**src/rtl/isa_pkg.sv**
```systemverilog
// Shared ISA definitions for the fetch front end and the control-signal decoder.
// No logic of its own: opcode field position, opcode constants and a legality helper.
// Ports: none (package).
package isa_pkg;

  localparam int OPC_MSB = 31;
  localparam int OPC_LSB = 27;
  localparam int OPC_W   = OPC_MSB - OPC_LSB + 1;

  localparam logic [OPC_W-1:0] OP_RTYPE = 5'b00000;
  localparam logic [OPC_W-1:0] OP_ADDI  = 5'b00101;
  localparam logic [OPC_W-1:0] OP_SW    = 5'b00111;
  localparam logic [OPC_W-1:0] OP_LW    = 5'b01000;

  function automatic logic [OPC_W-1:0] opcode_of(input logic [31:0] word);
    return word[OPC_MSB:OPC_LSB];
  endfunction

  function automatic logic is_legal_opcode(input logic [OPC_W-1:0] op);
    logic legal;
    case (op)
      OP_RTYPE, OP_ADDI, OP_SW, OP_LW: legal = 1'b1;
      default:                         legal = 1'b0;
    endcase
    return legal;
  endfunction

endpackage

```
**src/rtl/fetch_queue.sv**
```systemverilog
// Purpose: 2-entry FIFO holding fetched {pc, word} pairs between fetch and decode.
// Latency: a push is visible at head the cycle after the write edge; head is combinational.
// Backpressure: push while full is accepted only together with a pop; flush wins over both.
// Ports: clock/reset, push+push_dat (write), pop (read head), flush (empty the queue),
//        full, count (occupancy 0..2), head (oldest entry).
module fetch_queue #(
  parameter int W = 44
) (
  input  logic         clock,
  input  logic         reset,
  input  logic         push,
  input  logic [W-1:0] push_dat,
  input  logic         pop,
  input  logic         flush,
  output logic         full,
  output logic [1:0]   count,
  output logic [W-1:0] head
);

  logic [W-1:0] mem_q [2];
  logic         rd_ptr_q, rd_ptr_d;
  logic         wr_ptr_q, wr_ptr_d;
  logic [1:0]   count_q, count_d;
  logic         do_push, do_pop;

  assign full  = (count_q == 2'd2);
  assign count = count_q;
  assign head  = mem_q[rd_ptr_q];

  // When full, the write slot is the head slot; a same-cycle pop frees it,
  // and the head has already been consumed combinationally before the edge.
  assign do_pop  = pop & (count_q != 2'd0);
  assign do_push = push & (!full | do_pop);

  always_comb begin
    rd_ptr_d = rd_ptr_q;
    wr_ptr_d = wr_ptr_q;
    count_d  = count_q;
    if (flush) begin
      rd_ptr_d = 1'b0;
      wr_ptr_d = 1'b0;
      count_d  = 2'd0;
    end else begin
      if (do_pop)  rd_ptr_d = ~rd_ptr_q;
      if (do_push) wr_ptr_d = ~wr_ptr_q;
      count_d = count_q + {1'b0, do_push} - {1'b0, do_pop};
    end
  end

  always_ff @(posedge clock or posedge reset) begin
    if (reset) begin
      rd_ptr_q <= 1'b0;
      wr_ptr_q <= 1'b0;
      count_q  <= 2'd0;
      for (int i = 0; i < 2; i++) mem_q[i] <= '0;
    end else begin
      rd_ptr_q <= rd_ptr_d;
      wr_ptr_q <= wr_ptr_d;
      count_q  <= count_d;
      if (do_push && !flush) mem_q[wr_ptr_q] <= push_dat;
    end
  end

endmodule

```
**src/rtl/imem_fetch_unit.sv**
```systemverilog
// Purpose: instruction fetch front end driving a synchronous imem and feeding decode.
// Latency: issue in cycle N, q_imem captured at end of N+1, insn_valid in N+2; 1 insn/cycle.
// Backpressure: insn_ready=0 fills the 2-entry queue, then issue stops and address_imem holds.
// Ports: clock/reset; address_imem/q_imem (memory side); redirect_valid/redirect_pc (PC load);
//        insn_valid/insn/insn_pc/insn_illegal/insn_ready (decode handshake).
module imem_fetch_unit
  import isa_pkg::*;
#(
  parameter int                ADDR_W   = 12,
  parameter logic [ADDR_W-1:0] RESET_PC = '0
) (
  input  logic              clock,
  input  logic              reset,
  output logic [ADDR_W-1:0] address_imem,
  input  logic [31:0]       q_imem,
  input  logic              redirect_valid,
  input  logic [ADDR_W-1:0] redirect_pc,
  output logic              insn_valid,
  output logic [31:0]       insn,
  output logic [ADDR_W-1:0] insn_pc,
  output logic              insn_illegal,
  input  logic              insn_ready
);

  localparam int QW = ADDR_W + 32;

  logic [ADDR_W-1:0] pc_q, pc_d;
  logic [ADDR_W-1:0] req_pc_q, req_pc_d;  // address of the word currently in flight
  logic              inflight_q, inflight_d;
  logic              kill_q, kill_d;

  logic              pop, issue, capture;
  logic              q_push, q_pop, q_full;
  logic [1:0]        q_count;
  logic [QW-1:0]     q_head;
  logic [2:0]        occ;

  assign pop = insn_valid & insn_ready;

  // Slots already committed (queued + in flight) after this cycle's pop.
  // pop implies count>=1, so this never underflows.
  assign occ   = {1'b0, q_count} + {2'b0, inflight_q} - {2'b0, pop};
  assign issue = !redirect_valid && (occ < 3'd2);

  // A redirect flushes the queue, so a response landing in the same cycle is dropped too.
  assign capture = inflight_q & !kill_q & !redirect_valid;
  assign q_push  = capture & (!q_full | q_pop);
  assign q_pop   = pop & !redirect_valid;

  always_comb begin
    pc_d       = pc_q;
    req_pc_d   = req_pc_q;
    inflight_d = issue;
    kill_d     = redirect_valid & inflight_q & !kill_q;
    if (redirect_valid) begin
      pc_d = redirect_pc;
    end else if (issue) begin
      pc_d     = pc_q + ADDR_W'(1);
      req_pc_d = pc_q;
    end
  end

  always_ff @(posedge clock or posedge reset) begin
    if (reset) begin
      pc_q       <= RESET_PC;
      req_pc_q   <= '0;
      inflight_q <= 1'b0;
      kill_q     <= 1'b0;
    end else begin
      pc_q       <= pc_d;
      req_pc_q   <= req_pc_d;
      inflight_q <= inflight_d;
      kill_q     <= kill_d;
    end
  end

  fetch_queue #(.W(QW)) u_queue (
    .clock    (clock),
    .reset    (reset),
    .push     (q_push),
    .push_dat ({req_pc_q, q_imem}),
    .pop      (q_pop),
    .flush    (redirect_valid),
    .full     (q_full),
    .count    (q_count),
    .head     (q_head)
  );

  assign address_imem = pc_q;
  assign insn_valid   = (q_count != 2'd0);
  // Gate the head so idle outputs read as zero rather than stale queue contents.
  assign insn         = insn_valid ? q_head[31:0] : '0;
  assign insn_pc      = insn_valid ? q_head[QW-1:32] : '0;
  assign insn_illegal = insn_valid & !is_legal_opcode(opcode_of(q_head[31:0]));

endmodule

```
**config.mk**
```make
export PLATFORM = ihp-sg13g2
export DESIGN_NAME = imem_fetch_unit
export DESIGN_NICKNAME = d
export VERILOG_FILES = /design/src/rtl/isa_pkg.sv /design/src/rtl/fetch_queue.sv /design/src/rtl/imem_fetch_unit.sv
export SDC_FILE = /design/constraint.sdc
export NUM_CORES = 1
export LEC_CHECK = 0
export BUFFER_PORTS_ARGS = -buffer_cell sg13g2_buf_1
export CORE_MARGIN = 18
export CORE_UTILIZATION = 51
export DETAILED_ROUTE_END_ITERATION = 10
export PLACE_DENSITY_LB_ADDON = 0.25
export SLEW_MARGIN = 20
export SYNTH_ARGS = -nofsm -noshare
export SYNTH_HDL_FRONTEND = slang
export SYNTH_SLANG_ARGS = --single-unit
```
**constraint.sdc**
```tcl
create_clock -name clock -period 3.27 [get_ports clock]
set_clock_uncertainty 0.15 [all_clocks]
set_input_delay 0.8175 -clock clock [delete_from_list [all_inputs] [get_ports clock]]
set_output_delay 0.8175 -clock clock [all_outputs]
set_load 0.02 [all_outputs]
```
Word level (Yosys, flattened, before mapping)
Cells that the tools add are included.

$add $sub $neg: 5. $lt $le $gt $ge: 4. Equality and inequality tests: 4. Multiplexer cells: 16. Bitwise operators: 17. Reduce and logical (&&, ||, !) cells: 14.

Operator list (number): 44-bit 2-to-1 mux (4); 88-bit bitwise mux (1); 44-bit demux with 1-bit select (1); 12-bit 2-to-1 mux (3); 32-bit 2-to-1 mux (1); 12-bit by 1-bit adder with 12-bit output, second input constant (1); 1-bit AND (10); 5-bit by 3-bit == test with 1-bit output, second input constant (2); 2-bit nonzero test (4); 5-bit by 4-bit == test with 1-bit output, second input constant (1); 5-bit zero test (1); 1-bit 2-to-1 mux (5); 2-bit >= comparator, second input constant (2); 1-bit zero test (4); 1-bit inverter with 2-bit output (2); 4-bit OR reduction (1); 2-bit by 1-bit adder with 3-bit output (1); 1-bit logical AND (3); 3-bit by 2-bit < comparator with 1-bit output, second input constant (1); 1-bit inverter (3); 3-bit by 1-bit subtractor with 3-bit output (1); 2-bit by 1-bit adder with 2-bit output (1); 2-bit == test, second input constant (1); 2-bit by 1-bit < comparator with 1-bit output, second input constant (1); other kinds (4) (5).

Bits in registers: 118. Input bits: 48. Output and inout port bits: 58.

Logic depth before layout (Yosys ltp)
Depth after elaboration: 9. Gate-level depth with buffers: 8. Mapped depth without buffers: 5.

Modules after synthesis
A second synthesis with hierarchy kept.

Cell total of the unflattened synthesis: 433. Area, all modules: 10184.2 µm².

Modules (own cells, without submodules): fetch_queue (instances 1, cells each 263, area each 7439.0 µm², sequential area each 4507.0 µm²); imem_fetch_unit (instances 1, cells each 170, area each 2745.2 µm², sequential area each 1273.7 µm²).

Worst setup path before layout
No wires, ideal clock.

Kind: input to register. From: in insn_ready. To: reg pc_q[6], in the netlist address_imem[6]. Library setup time: 0.120 ns. Arrival time: 1.547 ns. Required time: 3.000 ns. Path slack: 1.453 ns. Stages: 7. Path buffers: 2. Cells stage by stage: buf_16 > nor2b_2 > o21ai_1 > buf_8 > nand3_1 > or4_1 > nand3_1.

Word-level cells in the longest chain between the ends: 5.

RTL lines: start, declared (line imem_fetch_unit.sv:22) `input logic insn_ready`; 1-bit AND (line imem_fetch_unit.sv:38) `assign pop = insn_valid & insn_ready;`; 3-bit by 1-bit subtractor with 3-bit output (line imem_fetch_unit.sv:42) `assign occ = {1'b0, q_count} + {2'b0, inflight_q} - {2'b0, pop};`; 3-bit by 2-bit < comparator with 1-bit output (line imem_fetch_unit.sv:43) `assign issue = !redirect_valid && (occ < 3'd2);`; 1-bit logical AND (line imem_fetch_unit.sv:43); 2-bit nonzero test (no source line); end signal, assigned (line imem_fetch_unit.sv:70) `pc_q <= pc_d;`; end, declared (line imem_fetch_unit.sv:27) `logic [ADDR_W-1:0] pc_q, pc_d;`.

Every way passes these cells. A chain may end at the register's enable or synchronous reset.

Worst setup path after layout
From: reg u_queue.rd_ptr_q. To: out insn[18].

Word-level cells in the longest chain between the ends: 5.

RTL lines: start, declared (line fetch_queue.sv:21) `logic rd_ptr_q, rd_ptr_d;`; start signal, assigned (line fetch_queue.sv:57) `rd_ptr_q <= rd_ptr_d;`; 1-bit inverter with 2-bit output (implied by the code) (line fetch_queue.sv:28) `assign head = mem_q[rd_ptr_q];`; 44-bit 2-to-1 mux (implied by the code) (3 in a row) (line fetch_queue.sv:28); 32-bit 2-to-1 mux (line imem_fetch_unit.sv:92) `assign insn = insn_valid ? q_head[31:0] : '0;`; end, declared (line imem_fetch_unit.sv:19) `output logic [31:0] insn,`.

Every way passes these cells. The select of a mux whose other input is x is not followed.

==> results by group <==
Die
  • Core box area: 19700 um^2
  • Chip height: between 150 and 200 um
  • Number of cell rows: 37
  • # IOs: 106
  • # Taps: 0
  • Chip Width: roughly 180 um
  • Total die area: 31400 um^2
  • Initial Util: 0.518

Route
  • Metal4 WL: 332 um
  • Vias/cell: 5.92
  • DR WL/cell: 26.5 um
  • Drt initial violations: 160
  • Antenna-violating nets left: 0
  • Detailed-route DRC error count: 0
  • Post-Route WL: 17.8 mm
  • Initial DRT Pass Iterations: 4
  • Metal3 WL: 8.05 mm
  • Metal2 wire length: 9.44 mm
  • Top sig layer: Metal4
  • DR vias: roughly 4000

Outcome
  • Failing checks: fanout limit
  • Run status: finished, violations left

Synth
  • Ys Warns: 1
  • Synth area leader: dfrbpq_1
  • Cells after Synth: 488
  • Complex-gate fraction of the synthesized area: 0.0561
  • Simple-Gate Fraction of Synth Area: 0.123
  • Xor/xnor share of the synthesized area: 0.0157
  • Seq cells post-synth: approximately 120
  • Mux cell area share after synthesis: 0.187
  • Yosys cell types: 29
  • Top cells by area, synth: dfrbpq_1, mux2_1, nand2_1, a21oi_1, nand2b_1
  • Avg Inst Size Synth: 20.9 um^2
  • Post-synthesis instance area: 10200 um^2
  • Post-synthesis sequential area ratio: 0.567
  • Post-synth net total: 536
  • Largest family of logic cells by synthesized area: multiplexers
  • Share of the synthesized area in the top cell type: 0.567

GRT
  • Pin count of the biggest net entering global routing: 17
  • Tot GR Track Use: 0.0781
  • Initial antenna violation count: 0
  • Vias in the first global route: about 4300
  • First-pass GRT wire length: 28.2 mm
  • GRT overflow: 0

Cells and area
  • Layout cell share with drive strength beyond 1: 0.0774
  • Core Util, Final: 0.633
  • Final net count: 712
  • Commonest non-fill, non-tap cell in the layout: buf_1
  • Most frequent cells in the layout: buf_1, dfrbpq_1, mux2_1, nand2_1
  • Fill cells: 939
  • Area delta synth->final: 22.1%
  • Inserted Diodes: 0

Job
  • Max cap viols: 0

Power
  • VDD IR-drop max: 0.00278 V
  • Total power: 0.00540 W
  • Leakage: 548 nW
  • PwrDens: 434 nW/um^2

CTS
  • CTS root buf: buf_8
  • CTS Hold Bufs: 0
  • Number of buffers created by CTS: 49
  • CTS max path bufs: 3
  • Cts repair resizes: 0
  • Clock insertion delay at the later pin of the skew report: 0.36 ns
  • CTS tree: built
  • CTS HTree Levels: 5
  • CTS clock-pin slew for the worst setup and hold paths: about 0.02 ns
  • Post-CTS Setup Bufs: 0
  • Clk sinks: 118

Worst setup path
  • Crit-path cells: buf_1, buf_1, buf_1, buf_1, nand2_1, a21oi_1, buf_1
  • CP dominant cell by count: buf_1
  • Critical-path maximum fanout: 8
  • R2R setup slack: 1.48 ns
  • Worst Setup Start Kind: flip-flop
  • Setup Crit Path Kind: flip-flop to primary output
  • Slowest CP cell: dfrbpq_1
  • Reg2reg path depth: 8
  • CP Capture Type: primary output
  • CP required: roughly 2.3 ns
  • CP max stage delay: roughly 0.24 ns
  • Worst EP arrival: 1.55 ns

Timing
  • Worst Max-Slew Pin Slew: approximately 0.30 ns
  • Fin crit share: 0.769
  • Final setup vio count: 0
  • RSZ-0062 raised after global routing: false
  • Max-fanout violation count: 1
  • Fin Setup TNS: 0 ns
  • Max Transition Viols Final: 0
  • Hold Vio Cnt, Final: 0
  • Min Tclk post-route: about 2.5 ns
  • Max_slew headroom: 0.879
  • Max Clock Freq: approximately 400 MHz

Min path
  • Tightest Hold Check Type: flip-flop to flip-flop
  • Hold depth: 2

Placed design
  • DPL Wire Length: 13.2 mm
  • GP Congestion: around 0.53
  • Port Buf Inserts: ~110
## through the flow
| step | area (um^2) | std cells | worst slack (ns) | hold slack (ns) |
|---|---|---|---|---|
| final | 12400 | 672 | 0.754 | 0.154 |
| after global routing | 12400 | 672 | 0.622 | 0.165 |
| after CTS | 12400 | 672 | 0.744 | 0.158 |
| after detailed placement | 10900 | 613 | 0.895 | 0.151 |
| after global placement | 10900 | 613 | 0.967 | 0.149 |
| after floorplan | 10200 | 488 | 0.0725 | 0.122 |
## cell usage after synthesis
master and count:
dlygate4sd2_1 1, and2_1 5, xor2_1 7, nor2_1 9
nor3_2 1, o21ai_1 14, nor3_1 5, buf_16 2
nand4_1 5, inv_1 7, or2_1 1, buf_2 4
nand3_1 9, buf_8 2, nor2b_1 5, mux4_1 1
a21oi_2 1, a21oi_1 45, dfrbpq_1 118, buf_1 16
xnor2_1 4, buf_4 12, nor4_1 1, nor2b_2 1
or4_1 1, nand2b_1 45, a22oi_1 2, nand2_1 61
mux2_1 103
## flip-flops by register name (all words and copies together) (netlist names)
name,flops
inflight_q,1
address_imem,12
req_pc_q,12
u_queue.mem_q,88
kill_q,1
u_queue.rd_ptr_q,1
u_queue.count,2
u_queue.wr_ptr_q,1
## logic make-up after synthesis
logic type,Yosys count
buf+inv,44
compound gates,62
flops,118
xor+xnor,11
mux,104
simple gates,149
## report_power, final
| group | total (W) | switching, W | internal (W) |
|---|---|---|---|
| clock network | 0.00202 | 0.000564 | 0.00146 |
| registers | 0.00274 | 0.000177 | 0.00256 |
| logic | 0.000649 | 0.000290 | 0.000358 |
| total | 0.00540 | 0.00103 | 0.00437 |
## final cells by class
type	instances	area [um^2]	share of cell area
Inverter	7	38.1	0.00306
Clock buffer	49	1500	0.121
Clock inverter	10	54.4	0.00437
Multi-Input combinational cell	326	3890	0.313
Sequential cell	118	5780	0.465
Timing Repair Buffer	162	1180	0.0945
## worst paths after layout
kind                             startpoint           endpoint
setup / recovery           u_queue.rd_ptr_q           insn[18]
hold / removal                  req_pc_q[1]        req_pc_q[1]
setup reg to reg           u_queue.count[1]  u_queue.mem_q[59]
hold reg to reg                 req_pc_q[1]        req_pc_q[1]
max in group asynchronous             reset  u_queue.mem_q[34]
min in group asynchronous             reset  u_queue.mem_q[12]
## routing by layer
layer	up-vias	global-route usage
Metal1	2120	-
Metal5	-	0
Metal3	53	0.127
Metal2	1807	0.193
Metal4	0	0
## worst max-delay path: cells and delay by family, from the launching register on
family          cells  cell delay (ns)
compound gates      1             0.09
flops               1             0.24
simple gates        1             0.08
buf+inv             5             0.79
(Power assumes the default switching activity.)
